### src/rtl/fifo_pkg.sv
// fifo_pkg: shared width helpers, default parameter values and the
// status-flag bundle used by fifo_param and fifo_param_ctrl.
package fifo_pkg;

  localparam int DEF_WIDTH    = 8;
  localparam int DEF_DEPTH    = 16;
  localparam int DEF_AE_LEVEL = 2;

  // Pointer width: enough bits to index every entry (min 1).
  function automatic int ptr_w(input int depth);
    if (depth > 1) begin
      return $clog2(depth);
    end else begin
      return 1;
    end
  endfunction

  // Counter width: one extra bit so the value DEPTH is representable.
  function automatic int cnt_w(input int depth);
    return $clog2(depth) + 1;
  endfunction

  typedef struct packed {
    logic empty;
    logic full;
    logic almost_empty;
    logic almost_full;
    logic overflow;
    logic underflow;
  } fifo_status_t;

endpackage

### src/rtl/fifo_param_ctrl.sv
// fifo_param_ctrl: read/write pointers, occupancy counter, level flags and
// sticky overflow/underflow. Everything here is registered except the
// per-cycle accept strobes wr_en/rd_en that steer the storage array.
module fifo_param_ctrl
  import fifo_pkg::*;
#(
  parameter  int DEPTH    = DEF_DEPTH,
  parameter  int AF_LEVEL = DEF_DEPTH - 2,
  parameter  int AE_LEVEL = DEF_AE_LEVEL,
  localparam int PTR_W    = ptr_w(DEPTH),
  localparam int CNT_W    = cnt_w(DEPTH)
) (
  input  logic             clk,
  input  logic             reset,
  input  logic             read,
  input  logic             write,
  output logic             wr_en,
  output logic             rd_en,
  output logic [PTR_W-1:0] wr_ptr,
  output logic [PTR_W-1:0] rd_ptr,
  output logic [CNT_W-1:0] count,
  output fifo_status_t     status
);

  // With a count of zero almostFull is only set if the threshold is zero.
  localparam logic AF_RST = (AF_LEVEL <= 0) ? 1'b1 : 1'b0;

  logic [PTR_W-1:0] wr_ptr_q, wr_ptr_d;
  logic [PTR_W-1:0] rd_ptr_q, rd_ptr_d;
  logic [CNT_W-1:0] count_q, count_d;
  fifo_status_t     status_q, status_d;

  // Decide which requests are accepted; a read while full frees the slot the write needs.
  always_comb begin
    rd_en = 1'b0;
    wr_en = 1'b0;
    if (read && !status_q.empty) begin
      rd_en = 1'b1;
    end else begin
      rd_en = 1'b0;
    end
    if (write && (!status_q.full || rd_en)) begin
      wr_en = 1'b1;
    end else begin
      wr_en = 1'b0;
    end
  end

  // Next pointers, occupancy, level flags (from next count) and sticky errors.
  always_comb begin
    wr_ptr_d = wr_ptr_q;
    rd_ptr_d = rd_ptr_q;
    count_d  = count_q;
    status_d = status_q;

    if (wr_en) begin
      wr_ptr_d = wr_ptr_q + PTR_W'(1);
    end else begin
      wr_ptr_d = wr_ptr_q;
    end

    if (rd_en) begin
      rd_ptr_d = rd_ptr_q + PTR_W'(1);
    end else begin
      rd_ptr_d = rd_ptr_q;
    end

    case ({wr_en, rd_en})
      2'b10:   count_d = count_q + CNT_W'(1);
      2'b01:   count_d = count_q - CNT_W'(1);
      default: count_d = count_q;
    endcase

    status_d.empty        = (count_d == {CNT_W{1'b0}});
    status_d.full         = (count_d == CNT_W'(DEPTH));
    status_d.almost_empty = (count_d <= CNT_W'(AE_LEVEL));
    status_d.almost_full  = (count_d >= CNT_W'(AF_LEVEL));
    status_d.overflow     = status_q.overflow  | (write & ~wr_en);
    status_d.underflow    = status_q.underflow | (read  & ~rd_en);
  end

  // State registers with synchronous reset to the empty, error-free state.
  always_ff @(posedge clk) begin
    if (reset) begin
      wr_ptr_q               <= {PTR_W{1'b0}};
      rd_ptr_q               <= {PTR_W{1'b0}};
      count_q                <= {CNT_W{1'b0}};
      status_q.empty         <= 1'b1;
      status_q.full          <= 1'b0;
      status_q.almost_empty  <= 1'b1;
      status_q.almost_full   <= AF_RST;
      status_q.overflow      <= 1'b0;
      status_q.underflow     <= 1'b0;
    end else begin
      wr_ptr_q <= wr_ptr_d;
      rd_ptr_q <= rd_ptr_d;
      count_q  <= count_d;
      status_q <= status_d;
    end
  end

  assign wr_ptr = wr_ptr_q;
  assign rd_ptr = rd_ptr_q;
  assign count  = count_q;
  assign status = status_q;

endmodule

### src/rtl/fifo_param.sv
// fifo_param: parametrised synchronous FIFO with register-array storage.
// Build option FIFO_FWFT_EN selects first-word-fall-through output
// (head word shown combinationally, 0 when empty); without it outputBus is
// a register loaded on each accepted read (1-cycle latency).
module fifo_param
  import fifo_pkg::*;
#(
  parameter  int WIDTH    = DEF_WIDTH,
  parameter  int DEPTH    = DEF_DEPTH,
  parameter  int AF_LEVEL = DEPTH - 2,
  parameter  int AE_LEVEL = DEF_AE_LEVEL,
  localparam int PTR_W    = ptr_w(DEPTH),
  localparam int CNT_W    = cnt_w(DEPTH)
) (
  input  logic             clk,
  input  logic             reset,
  input  logic             read,
  input  logic             write,
  input  logic [WIDTH-1:0] inputBus,
  output logic [WIDTH-1:0] outputBus,
  output logic             empty,
  output logic             full,
  output logic             almostEmpty,
  output logic             almostFull,
  output logic [CNT_W-1:0] count,
  output logic             overflow,
  output logic             underflow
);

  logic             wr_en_s;
  logic             rd_en_s;
  logic [PTR_W-1:0] wr_ptr_s;
  logic [PTR_W-1:0] rd_ptr_s;
  fifo_status_t     status_s;

  logic [WIDTH-1:0] mem_q [DEPTH];

  fifo_param_ctrl #(
    .DEPTH    (DEPTH),
    .AF_LEVEL (AF_LEVEL),
    .AE_LEVEL (AE_LEVEL)
  ) u_ctrl (
    .clk    (clk),
    .reset  (reset),
    .read   (read),
    .write  (write),
    .wr_en  (wr_en_s),
    .rd_en  (rd_en_s),
    .wr_ptr (wr_ptr_s),
    .rd_ptr (rd_ptr_s),
    .count  (count),
    .status (status_s)
  );

  // Storage array: written on accepted pushes; contents survive reset.
  always_ff @(posedge clk) begin
    if (wr_en_s) begin
      mem_q[wr_ptr_s] <= inputBus;
    end
  end

`ifdef FIFO_FWFT_EN
  // Fall-through output: head of queue while non-empty, zero otherwise.
  always_comb begin
    outputBus = {WIDTH{1'b0}};
    if (status_s.empty) begin
      outputBus = {WIDTH{1'b0}};
    end else begin
      outputBus = mem_q[rd_ptr_s];
    end
  end
`else
  logic [WIDTH-1:0] out_q, out_d;

  // Output register next value: load the head word on an accepted read, else hold.
  always_comb begin
    out_d = out_q;
    if (rd_en_s) begin
      out_d = mem_q[rd_ptr_s];
    end else begin
      out_d = out_q;
    end
  end

  // Output register with synchronous clear.
  always_ff @(posedge clk) begin
    if (reset) begin
      out_q <= {WIDTH{1'b0}};
    end else begin
      out_q <= out_d;
    end
  end

  assign outputBus = out_q;
`endif

  assign empty       = status_s.empty;
  assign full        = status_s.full;
  assign almostEmpty = status_s.almost_empty;
  assign almostFull  = status_s.almost_full;
  assign overflow    = status_s.overflow;
  assign underflow   = status_s.underflow;

endmodule

### config.mk
export PLATFORM = ihp-sg13g2
export DESIGN_NAME = fifo_param
export DESIGN_NICKNAME = d
export VERILOG_FILES = /design/src/rtl/fifo_pkg.sv /design/src/rtl/fifo_param_ctrl.sv /design/src/rtl/fifo_param.sv
export SDC_FILE = /design/constraint.sdc
export NUM_CORES = 1
export LEC_CHECK = 0
export ABC_AREA = 1
export ABC_CLOCK_PERIOD_IN_PS = 2300
export BUFFER_PORTS_ARGS = -buffer_cell sg13g2_buf_2
export CAP_MARGIN = 0
export CORE_MARGIN = 20
export CORE_UTILIZATION = 45
export CTS_BUF_LIST = sg13g2_buf_8
export DETAILED_ROUTE_END_ITERATION = 10
export HOLD_SLACK_MARGIN = 0.06
export PLACE_DENSITY_LB_ADDON = 0.3
export SLEW_MARGIN = 20
export SYNTH_ARGS = -nofsm -noshare
export SYNTH_HDL_FRONTEND = slang
export SYNTH_SLANG_ARGS = --single-unit
export TNS_END_PERCENT = 50
### constraint.sdc
create_clock -name clk -period 2.3 [get_ports clk]
set_clock_uncertainty 0.2 [all_clocks]
set_input_delay 0.23 -clock clk [delete_from_list [all_inputs] [get_ports clk]]
set_output_delay 0.23 -clock clk [all_outputs]
set_load 0.005 [all_outputs]
Word level (Yosys, flattened, before mapping) --
Memory sizes are Yosys's and may differ from the RTL's. A register that Yosys moved wholly into a read port is not among the register bits. Cells that the tools add are included.
Operators by class: add/sub/neg operators 4, magnitude comparators 2, eq/ne operators 3, mux-type cells 5, bitwise logic cells 6, reductions and logical operators 6
Operators with widths (number):
- 5-bit one-hot mux with 2 select lines | 1
- 4-bit by 1-bit adder with 4-bit output (second input constant) | 2
- 5-bit by 1-bit adder with 5-bit output (second input constant) | 1
- 5-bit equality test (second input constant) | 1
- 5-bit by 4-bit >= comparator with 1-bit output (second input constant) | 1
- 5-bit by 2-bit <= comparator with 1-bit output (second input constant) | 1
- 5-bit logical NOT | 1
- 5-bit by 1-bit subtractor with 5-bit output (second input constant) | 1
- 1-bit two-way mux | 4
- 1-bit bitwise AND | 2
- 2-bit by 1-bit equality test with 1-bit output (second input constant) | 1
- 2-bit equality test (second input constant) | 1
- 1-bit logical AND | 2
- 1-bit logical NOT | 2
- 1-bit inverter | 2
- 1-bit bitwise OR | 2
- 1-bit logical OR | 1
Storage, ports and cells: bits in registers 19, bits in writable memories 128, input port bits 12, word-level logic and storage cells 36, memories kept 1
Memory list:
- mem_q | words 16, width 8, read ports 1, clocked after memory_dff 1, write ports 1, line fifo_param.sv:36 | logic [WIDTH-1:0] mem_q [DEPTH];

Depth between registers and ports, before layout --
Gate-level depths: netlist of the first run.
depth after elaboration 9, gate-level depth with buffers 13, mapped depth without buffers 12

Cells and area by module --
From an unflattened synthesis of the first run, not the netlist that was laid out.
Second synthesis, totals: cells, all modules 923, area total of the unflattened synthesis 14239.4 um^2
By module, submodules not included:
- fifo_param | times used 1, cells an instance 796, area each 12441.3 um^2
- fifo_param_ctrl | times used 1, cells an instance 127, area each 1798.1 um^2

Worst setup path after synthesis of the first run --
OpenSTA, ideal clock, no wires.
kind in2reg, from input read, to memory mem_q[7][7] (netlist bit), library setup time 0.128 ns, data arrival time 0.973 ns, data required time 1.972 ns, path slack 0.998 ns, cell stages on the path 8, cells stage by stage inv_2 -> nor2_2 -> o21ai_1 -> buf_4 -> nor3_2 -> nand2_2 -> buf_4 -> o21ai_1
On the way: word-level cells in the longest chain between the ends 7
RTL lines:
- start: declaration | line fifo_param.sv:17 | input logic read,
- 1-bit logical AND | line fifo_param_ctrl.sv:37 | if (read && !status_q.empty) begin
- 1-bit two-way mux | line fifo_param_ctrl.sv:37
- 1-bit logical OR | line fifo_param_ctrl.sv:42 | if (write && (!status_q.full || rd_en)) begin
- 1-bit logical AND | line fifo_param_ctrl.sv:42
- 1-bit two-way mux | line fifo_param_ctrl.sv:42
- 1-bit two-way mux | line fifo_param.sv:57 | if (wr_en_s) begin
- 1-bit two-way mux (implied by the code) | line fifo_param.sv:58 | mem_q[wr_ptr_s] <= inputBus;
- end: declaration | line fifo_param.sv:36
Every way passes these cells.

Final worst setup path of the first run --
from input read, to memory mem_q[14][2] (netlist bit)
The elaborated chain is that of the path after synthesis.

==> impl_metrics.toml, run 1 <==
[status]
outcome = "complete, but fails checks"
violated_checks = "fanout limit"

[drt]
detail_route.drc_violations = 0
route.detailed.vias_per_inst = 5.70
drt_iter0_markers = 380
drt-wirelength-per-cell_um = 24.9
detail_route.wirelength_mm = 27.4
ant_nets = 0
dr_total_vias = 6265
drt_pre_antenna_iters = 5

[floorplanning]
die_h_um = 212
boundaryPins = 31
dieArea_sq_um = 45000
design.core.area_sq_um = 28600
initial_core_util_pct = 46.6
die_width_um = 212
rows = 44
n_tap_cell = 0

[logic_synthesis]
synth.largest_area_cell = "sg13g2_dfrbpq_1"
synth-main-ff-cell = "sg13g2_dfrbpq_1"
synth_cell_types = 25
netlist_area_sq_um = 13300
yosysWarningCount = 1
synth_area_per_cell_sq_um = 16.2
sequential_fraction_of_the_synthesis_area_pct = 57.0
most_repeated_cell_in_the_gate_level_netlist_after_synthesis = "sg13g2_nand2_1"
post_synth_most_frequent_cells = "166 x sg13g2_nand2_1, 155 x sg13g2_dfrbpq_1, 147 x sg13g2_o21ai_1, 70 x sg13g2_nand3_1, 52 x sg13g2_nor2_1"
synthCells = 822
netlist_top_cells_area = "sg13g2_dfrbpq_1 57%, sg13g2_o21ai_1 10%, sg13g2_nand2_1 9.0%, sg13g2_nand3_1 4.8%, sg13g2_nand2b_1 3.1%"
synth-seq-cells = 155
synth_largest_type_area_fraction_pct = 57.0

[global_routing]
grt_first_pass_wirelength_mm = 42.6
grt_max_degree = 17
antenna_found_initial = 0
first_global_vias = 6358
sum_of_overflow_across_all_layers_after_global_routing = 0
grt.total_usage_pct = 8.35

[placed_design]
hpwl_mm = 20.9
place.port_buffers = 30
numPlacedInstances = 1034
weighted_congestion_at_the_end_of_routability_driven_global_placement = 0.503

[cts]
clock_latency_on_the_worst_skew_pair_ns = 0.31
cts.repair_timing.setup_buffer_count = 0
numClockSinks = 155
cts_max_path_buffers = 3
cts_tree = "done"
ctsRootBufferMaster = "sg13g2_buf_8"
clk_transition_reported_paths_ns = 0.03
h_tree_levels = 5
cts_buffers = 49

[timing]
setup_repair_after_global_routing_missed_its_margin = "no"
fmax_mhz = 546
timing.final.crit_period_ns = 1.83
finalSetupViolations = 0
timing.final.max_slew_violations = 0
timing.setup.tns_ns = 0
number_of_max_fanout_violations_in_the_final_report = 1
max_slew.worst_pin.slew_ns = 0.441
final_hold_viol_count = 0
max-slew-margin-rel_pct = 82.4
min_period_over_period_pct = 79.6

[job]
cap_viol_max_count = 0

[final_layout]
number_of_cells_in_the_finished_layout_apart_from_fillers = 1099
share_of_layout_cells_above_drive_strength_1_pct = 9.83
final_core_utilization_pct = 56.5
fillCellCount = 1609
num_antenna_cells = 0
area_growth_syn_to_layout_pct = 21.2
finish.net_count = 1108

[worst_hold_path]
min_path_type = "reg2reg"
min_path_cells = 2

[worst_setup_path]
timing.critical_path.to_type = "register"
crit_arrival_ns = 1.80
timing.critical_path.from_type = "input pin"
critical_path.max_fanout = 8
timing.critical_path.required_ns = 2.27
path_class = "in2reg"
rr_worst_depth = 10

[pwr]
power.density_cell_area_nw_per_um2 = 468
power.leakage_nw = 852
irDropWorstVdd_mv = 13.5
per-stage QoR:
step	hold slack (ns)	setup WS, ns	total power [mW]	instance area, sq um
6_report	0.0847	0.469	7.56	16200
5_1_grt	0.0981	0.330	7.83	16200
4_1_cts	0.0880	0.474	7.58	16200
3_5_place_dp	0.0804	0.486	5.17	14800
3_3_place_gp	0.0760	0.556	5.14	14800
2_1_floorplan	0.0656	0.998	4.86	14400
placed cells by master, fill, tap and decap left out:
cell type and n:
sg13g2_and2_1 4, sg13g2_a221oi_1 11, sg13g2_o21ai_1 147, sg13g2_xnor2_1 3
sg13g2_nand3_1 70, sg13g2_inv_1 37, sg13g2_nand2_2 18, sg13g2_a22oi_1 5
sg13g2_tiehi 155, sg13g2_nand4_1 1, sg13g2_buf_2 31, sg13g2_nand2_1 166
sg13g2_nor2b_1 3, sg13g2_dlygate4sd3_1 11, sg13g2_buf_8 49, sg13g2_nand2b_1 46
sg13g2_buf_1 79, sg13g2_nor2_2 4, sg13g2_a21oi_2 1, sg13g2_a21oi_1 37
sg13g2_nor3_2 4, sg13g2_dfrbpq_1 155, sg13g2_nor2_1 52, sg13g2_inv_2 1
sg13g2_nor3_1 9
sequential cells by signal, indices dropped and copies added (netlist names):
name / cells
mem_q: 128
u_ctrl.rd_ptr: 4
u_ctrl.wr_ptr: 4
u_ctrl.status: 6
outputBus: 8
u_ctrl.count: 5
worst paths after layout:
| kind | startpoint | slack [ns] | endpoint |
|---|---|---|---|
| max reg2reg | u_ctrl.rd_ptr[0] | 0.47 | outputBus[6] |
| min reg2reg | mem_q[8][0] | 0.08 | mem_q[8][0] |
| max | read | 0.47 | mem_q[14][2] |
| min | mem_q[8][0] | 0.08 | mem_q[8][0] |
what timing repair did:
action / 4_1_cts / 5_1_grt
hold endpoints to repair: 28 / 0
hold buffers: 11 / 0
gates resized for setup: 0 / 0
kinds of logic (layout without fill, tap and decap cells):
logic type / Yosys count / after routing / share of synthesized area [%]
AOI/OAI and AO/OA: 201 / 201 / 14.2
other: 1 / 155 / 0.0544
DFF: 155 / 155 / 57.0
and+or+nand+nor: 377 / 377 / 23.2
buffers and inverters: 85 / 208 / 5.20
xor gates and xnor gates: 3 / 3 / 0.327
power by group:
group	switching [mW]	total, mW	internal (mW)
combinational	0.536	0.882	0.346
clock	0.827	2.39	1.56
sequential	0.145	4.29	4.14
worst max-delay path: stages:
cell                  delay, ns
sg13g2_dlygate4sd3_1       0.36
sg13g2_buf_2               0.10
sg13g2_inv_2               0.03
sg13g2_nor2_2              0.03
sg13g2_o21ai_1             0.36
sg13g2_nor3_2              0.14
sg13g2_nand2_2             0.08
sg13g2_buf_1               0.13
sg13g2_buf_1               0.20
sg13g2_nand2_1             0.09
sg13g2_o21ai_1             0.05
area by class of cell:
cell class              count  area, sq um  area share [%]
flip-flops and latches    155         7590            47.0
multi-input cells         581         5040            31.2
clock buffers              49         1160            7.15
tie cells                 155         1120            6.96
repair buffers            121         1030            6.40
inverters                  33          181            1.12
clock inverters             5         27.2           0.168
routing by layer:
layer	wire (um)	part of all wire [%]	global-route usage, %	up-vias
Metal1	-	-	-	3266
Metal2	14000	51	20.8	2834
Metal3	12400	45	13.4	155
Metal4	935	3.4	0.118	10
Metal5	52	0.19	0	-
Power figures use the tool's default switching activity.
==> run 2, diff against run 1 <==
--- a/config.mk
+++ b/config.mk
@@ -5,8 +5,8 @@
 export SDC_FILE = /design/constraint.sdc
 export NUM_CORES = 1
 export LEC_CHECK = 0
-export ABC_AREA = 1
-export ABC_CLOCK_PERIOD_IN_PS = 2300
+export ABC_AREA = 0
+export ABC_CLOCK_PERIOD_IN_PS = 1600
 export BUFFER_PORTS_ARGS = -buffer_cell sg13g2_buf_2
 export CAP_MARGIN = 0
 export CORE_MARGIN = 20
==> constraint.sdc (replaced) <==
create_clock -name clk -period 1.6 [get_ports clk]
set_clock_uncertainty 0.2 [all_clocks]
set_input_delay 0.16 -clock clk [delete_from_list [all_inputs] [get_ports clk]]
set_output_delay 0.16 -clock clk [all_outputs]
set_load 0.005 [all_outputs]
==> run 2 against run 1 <==
Net effect: hold slack better by 0.0098 ns; clock power is 44% higher; flip-flop and latch count stayed put; count of clock-buffer cells in the layout stayed put; register-to-register slack worse by 0.38 ns; synthesized area is 0.14% lower; the flow still finishes with violations (fanout limit); total power is 35% higher; combinational power is 2.7% higher; largest power group unchanged; highest routed layer is now Metal4.
==> impl_metrics.toml, run 2 <==
[logic_synthesis]
post_synth_most_frequent_cells = "155 x sg13g2_dfrbpq_1, 140 x sg13g2_mux2_1, 32 x sg13g2_mux4_1, 26 x sg13g2_buf_1, 18 x sg13g2_nor2_1"
yosysWarningCount = 1
synthCells = 527
synth.largest_area_cell = "sg13g2_dfrbpq_1"
synth_area_per_cell_sq_um = 25.3
synth_cell_types = 33
synth-seq-cells = 155
sequential_fraction_of_the_synthesis_area_pct = 57.0
synth-main-ff-cell = "sg13g2_dfrbpq_1"
synth_largest_type_area_fraction_pct = 57.0
netlist_top_cells_area = "sg13g2_dfrbpq_1 57%, sg13g2_mux2_1 19%, sg13g2_mux4_1 9.2%, sg13g2_buf_1 1.4%, sg13g2_buf_4 1.4%"
most_repeated_cell_in_the_gate_level_netlist_after_synthesis = "sg13g2_dfrbpq_1"
netlist_area_sq_um = 13300

[final_layout]
number_of_cells_in_the_finished_layout_apart_from_fillers = 789
final-seq-area_sq_um = 7590
finish.net_count = 798
share_of_layout_cells_above_drive_strength_1_pct = 14.7
max_flop_register = "mem_q"
multiInputGateArea_sq_um = 5100
final_core_utilization_pct = 56.6
fillCellCount = 1432
layout.cells.most_common_list = "155 x sg13g2_dfrbpq_1, 155 x sg13g2_tiehi, 140 x sg13g2_mux2_1"
num_antenna_cells = 0
area_growth_syn_to_layout_pct = 21.2
largest_register_ff_count = 128

[drt]
detail_route.wirelength_mm = 22.4
detail_route.drc_violations = 0
drt_pre_antenna_iters = 4
ant_nets = 0
dr_total_vias = 4620
route.detailed.vias_per_inst = 5.86
drt-wirelength-per-cell_um = 28.4
drt_iter0_markers = 172

[global_routing]
first_global_vias = 5086
grt_first_pass_wirelength_mm = 35.0
antenna_found_initial = 0
grt_max_degree = 17
sum_of_overflow_across_all_layers_after_global_routing = 0
grt.total_usage_pct = 6.89

[floorplanning]
initial_core_util_pct = 46.7
dieArea_sq_um = 44900
n_tap_cell = 0
boundaryPins = 31
die_h_um = 212
die_width_um = 212
rows = 44
design.core.area_sq_um = 28500

[worst_setup_path]
worst_case_register_to_register_setup_slack_ns = 0.09
cp-startpoint = "write"
reg2reg_to = "mem_q[11][2]"
regToRegStartpoint = "u_ctrl.status[5]"
timing.critical_path.to_type = "register"
crit_arrival_ns = 1.54
rr_worst_depth = 6
timing.critical_path.from_type = "input pin"
path_class = "in2reg"
timing.critical_path.required_ns = 1.58
critical_path.max_fanout = 8

[pwr]
power.leakage_nw = 881
total_power_mw = 10.2
power.density_cell_area_nw_per_um2 = 633
irDropWorstVdd_mv = 13.2

[placed_design]
numPlacedInstances = 723
place_ws_ns = 0.0862
hpwl_mm = 16.3
place.port_buffers = 30
weighted_congestion_at_the_end_of_routability_driven_global_placement = 0.477

[timing]
number_of_max_fanout_violations_in_the_final_report = 1
finalWorstSetupSlack_ns = 0.0362
max-slew-margin-rel_pct = 88.2
finalSetupViolations = 0
fin_hold_ws_ns = 0.0945
timing.final.max_slew_violations = 0
min_period_over_period_pct = 97.7
max_slew.worst_pin.slew_ns = 0.296
setup_repair_after_global_routing_missed_its_margin = "yes"
fmax_mhz = 639
timing.final.crit_period_ns = 1.56
final_hold_viol_count = 0

[status]
outcome = "complete, but fails checks"
violated_checks = "fanout limit"

[cts]
cts_tree = "done"
ctsRootBufferMaster = "sg13g2_buf_8"
numClockSinks = 155
cts_max_path_buffers = 3
clock_latency_on_the_worst_skew_pair_ns = 0.30
h_tree_levels = 5
cts_buffers = 49
clk_transition_reported_paths_ns = 0.03

[worst_hold_path]
hold_path_end = "u_ctrl.status[0]"
min_path_type = "reg2reg"
timing.hold.worst.start = "u_ctrl.status[0]"
min_path_cells = 2

[job]
cap_viol_max_count = 0
==> run 2: cell count changes in the layout (fill, tap and decap cells not counted), sizes merged, moves of 38 or more <==
cell	before	now
nor2	56	18
mux2	0	140
o21ai	147	14
nand2	184	10
nand2b	46	4
nand3	70	9
==> run 2: how the worst max path moves through the flow <==
stage	end	cells past startpoint
after floorplan	outputBus[1]	6
after global placement	mem_q[10][2]	6
after detailed placement	mem_q[10][2]	7
after CTS	mem_q[13][0]	8
after global routing	mem_q[11][2]	8
final	mem_q[11][2]	8
==> run 2: per-layer routing <==
layer / global-route usage [%] / wire length, um / up-vias
Metal5: 0 / 0 / -
Metal2: 16.7 / 12000 / 2123
Metal4: 0 / 280 / 0
Metal1: - / - / 2439
Metal3: 11.4 / 10200 / 58
==> run 2: logic make-up after synthesis <==
logic type | Yosys count | synth area share [%]
XOR/XNOR | 9 | 0.981
multiplexers | 172 | 28.2
buffers and inverters | 65 | 4.68
flip-flops | 155 | 57.0
other | 1 | 0.0545
AO/OA/AOI/OAI | 42 | 3.24
AND/OR/NAND/NOR | 83 | 5.77
==> run 2: area by class of cell <==
| cell class | instances | share of cell area [%] |
|---|---|---|
| clock inverter | 5 | 0.169 |
| sequential | 155 | 47.1 |
| multi-input combinational | 306 | 31.6 |
| timing repair buffer | 109 | 6.68 |
| tie | 155 | 6.97 |
| clock buffer | 49 | 7.16 |
| inverter | 10 | 0.349 |
==> run 2: power breakdown <==
group	switching [mW]	internal (mW)	total, mW
Clock	1.18	2.25	3.43
Sequential	0.146	5.74	5.88
Combinational	0.358	0.548	0.906
==> run 2: worst max-delay path, cell delays in order <==
cell and delay, ns:
sg13g2_dlygate4sd3_1 0.34, sg13g2_buf_2 0.12, sg13g2_inv_2 0.06, sg13g2_a21oi_2 0.16, sg13g2_nand3_1 0.23, sg13g2_nor2_1 0.13
sg13g2_buf_2 0.15, sg13g2_mux2_1 0.18
==> run 2: stage by stage <==
step / cell area [sq um] / TNS, ns
6_report: 16100 / 0
5_1_grt: 16100 / -0.269
4_1_cts: 16100 / 0
3_5_place_dp: 14700 / 0
3_3_place_gp: 14700 / 0
2_1_floorplan: 14400 / 0
==> run 2: repair_timing <==
item	4_1_cts	5_1_grt
resized for setup	0	14
endpoints found under the hold margin	87	0
setup buffers	0	1
setup endpoints to repair	0	62
hold buffers	11	0
==> run 3, diff against run 2 <==
--- a/config.mk
+++ b/config.mk
@@ -6,7 +6,7 @@
 export NUM_CORES = 1
 export LEC_CHECK = 0
 export ABC_AREA = 0
-export ABC_CLOCK_PERIOD_IN_PS = 1600
+export ABC_CLOCK_PERIOD_IN_PS = 1500
 export BUFFER_PORTS_ARGS = -buffer_cell sg13g2_buf_2
 export CAP_MARGIN = 0
 export CORE_MARGIN = 20
==> constraint.sdc (replaced) <==
create_clock -name clk -period 1.5 [get_ports clk]
set_clock_uncertainty 0.2 [all_clocks]
set_input_delay 0.15 -clock clk [delete_from_list [all_inputs] [get_ports clk]]
set_output_delay 0.15 -clock clk [all_outputs]
set_load 0.005 [all_outputs]
==> run 3 against run 2 <==
Net effect: the flow still finishes with violations (fanout limit); first-iteration DRC count is 15% higher; register-to-register slack got worse by 0.06 ns; utilization up 0.99 points; flip-flop and latch count unchanged; worst setup slack worse by 0.0039 ns; via count unchanged; global-route usage rose by 0.093 points; clock power up 7.0%; count of clock-buffer cells in the layout did not move; die area did not move; combinational power is 11% higher.
==> impl_metrics.toml, run 3 (synthesized netlist as in run 2, its figures left out) <==
[global_routing]
antenna_found_initial = 0
grt_max_degree = 17
global_route.usage.metal2_pct = 17.3
sum_of_overflow_across_all_layers_after_global_routing = 0
grt.total_usage_pct = 6.98
grt_first_pass_wirelength_mm = 35.5
grt.busiest_layer = "Metal2"
grtUsagemetal3_pct = 11.2
first_global_vias = 5130
grt_use_metal4_pct = 0.0592

[timing]
max-slew-margin-rel_pct = 86.1
final_hold_viol_count = 0
fmax_mhz = 681
min_period_over_period_pct = 97.8
timing.final.crit_period_ns = 1.47
timing.final.max_slew_violations = 0
number_of_max_fanout_violations_in_the_final_report = 1
setup_repair_after_global_routing_missed_its_margin = "yes"
fin_hold_ws_ns = 0.0680
max_slew.worst_pin.slew_ns = 0.349
finalSetupViolations = 0

[drt]
dr_total_vias = 4620
drt_pre_antenna_iters = 4
detail_route.drc_violations = 0
drt-wirelength-per-cell_um = 28.5
ant_nets = 0
detail_route.wirelength_mm = 22.8
route.detailed.vias_per_inst = 5.78
drt_iter0_markers = 198

[pwr]
power.share.combinational_pct = 9.2
cell_internal_power_mw = 9.13
irDropWorstVdd_mv = 19.5
power.leakage_nw = 869
power.switching_fraction_pct = 16.6
power.sequential.fraction_pct = 57.3
power.density_cell_area_nw_per_um2 = 667
net-switching-power_mw = 1.82
power.clock.fraction_pct = 33.5

[cts]
cts_tree = "done"
numClockSinks = 155
clk_transition_reported_paths_ns = 0.03
h_tree_levels = 5
cts_max_path_buffers = 3
cts_buffers = 49
clock_latency_on_the_worst_skew_pair_ns = 0.30
ctsRootBufferMaster = "sg13g2_buf_8"

[worst_setup_path]
regToRegStartpoint = "u_ctrl.status[5]"
path_common_cell = "sg13g2_nand2b_2"
path_class = "reg2reg"
timing.critical_path.to_type = "register"
worst_path_max_delay_cell = "sg13g2_buf_4"
timing.critical_path.required_ns = 1.48
rr_worst_depth = 6
crit_arrival_ns = 1.45
reg2reg_to = "mem_q[6][4]"
slowest_delay_ns = 0.21
worst_case_register_to_register_setup_slack_ns = 0.03
critical_path.max_fanout = 8
critical_path_depth = 6
crit_buf_inv = 1
critical-path-top-delay-family = "simple AND/OR/NAND/NOR gates"
worstPathCellList = "nand2b_2 > a21oi_2 > nand2b_2 > nor4_1 > buf_4 > mux2_1"
timing.critical_path.from_type = "register"

[floorplanning]
dieArea_sq_um = 44900
die_h_um = 212
design.core.area_sq_um = 28500
n_tap_cell = 0
boundaryPins = 31
die_width_um = 212
initial_core_util_pct = 46.7
rows = 44

[placed_design]
numPlacedInstances = 725
dpl_cell_area_sq_um = 14800
place.port_buffers = 30
weighted_congestion_at_the_end_of_routability_driven_global_placement = 0.473
hpwl_mm = 16.2

[final_layout]
mostFrequentLayoutCell = "sg13g2_tiehi"
share_of_layout_cells_above_drive_strength_1_pct = 15.8
largest_register_ff_count = 128
max_flop_register = "mem_q"
finish.net_count = 809
fillCellCount = 1428
layout.cells.most_common_list = "155 x sg13g2_tiehi, 154 x sg13g2_dfrbpq_1, 140 x sg13g2_mux2_1"
num_antenna_cells = 0
area_growth_syn_to_layout_pct = 23.3
number_of_cells_in_the_finished_layout_apart_from_fillers = 800
final_cell_area_sq_um = 16400

[job]
cap_viol_max_count = 0

[worst_hold_path]
min_path_cells = 4
hold_path_end = "u_ctrl.status[0]"
min_path_type = "in2reg"
timing.hold.worst.start = "read"

[status]
outcome = "complete, but fails checks"
violated_checks = "fanout limit"
-- run 3: tightest hold or removal path, stage by stage --
cell and delay [ns]:
sg13g2_dlygate4sd2_1 0.19, sg13g2_buf_2 0.08, sg13g2_a21oi_1 0.08, sg13g2_nor2_1 0.04
-- run 3: worst max path at each step --
| stage | from | end | slack, ns |
|---|---|---|---|
| final | u_ctrl.status[5] | mem_q[6][4] | 0.03 |
| after detailed placement | write | mem_q[8][1] | 0.03 |
| after global routing | u_ctrl.status[5] | mem_q[3][0] | -0.03 |
| after floorplan | u_ctrl.rd_ptr[0] | outputBus[1] | 0.20 |
| after CTS | write | mem_q[8][1] | 0.01 |
| after global placement | write | mem_q[14][0] | 0.05 |
-- run 3: per-stage QoR --
step / utilization [%] / setup TNS (ns) / setup WS [ns] / total power, mW
after floorplan: - / 0 / 0.197 / 7.01
after global placement: 52.0 / 0 / 0.0478 / 7.25
after detailed placement: 52.0 / 0 / 0.0269 / 7.28
after CTS: 57.2 / 0 / 0.0138 / 11.0
after global routing: 57.6 / -0.454 / -0.0293 / 11.3
final: 57.6 / 0 / 0.0323 / 10.9
-- run 3: area by class of cell --
type | count | area, sq um | share of cell area, %
inverter | 10 | 56.2 | 0.343
clock inverter | 5 | 27.2 | 0.166
clock buffer | 49 | 1160 | 7.04
timing repair buffer | 120 | 1330 | 8.09
sequential | 155 | 7600 | 46.3
tie | 155 | 1120 | 6.85
multi-input combinational | 306 | 5130 | 31.3
-- run 3: power by group through the flow --
stage | Clock (mW) | Combinational (mW) | Sequential [mW]
3_5_place_dp | 0 | 0.966 | 6.31
5_1_grt | 3.89 | 1.09 | 6.30
4_1_cts | 3.70 | 1.00 | 6.27
3_3_place_gp | 0 | 0.951 | 6.30
2_1_floorplan | 0 | 0.763 | 6.25
6_report | 3.67 | 1.01 | 6.27
-- run 3: timing repair --
action / 4_1_cts / 5_1_grt
setup buffers: 0 / 3
endpoints found under the hold margin: 117 / 1
hold buffers: 18 / 1
endpoints found under the setup margin: 0 / 105
gates resized for setup: 0 / 22
-- run 3: metal layers --
metal	routed length, um	part of all wire, %	up-vias
Metal5	0	0	-
Metal3	10300	45	60
Metal4	375	1.6	0
Metal1	-	-	2455
Metal2	12100	53	2105
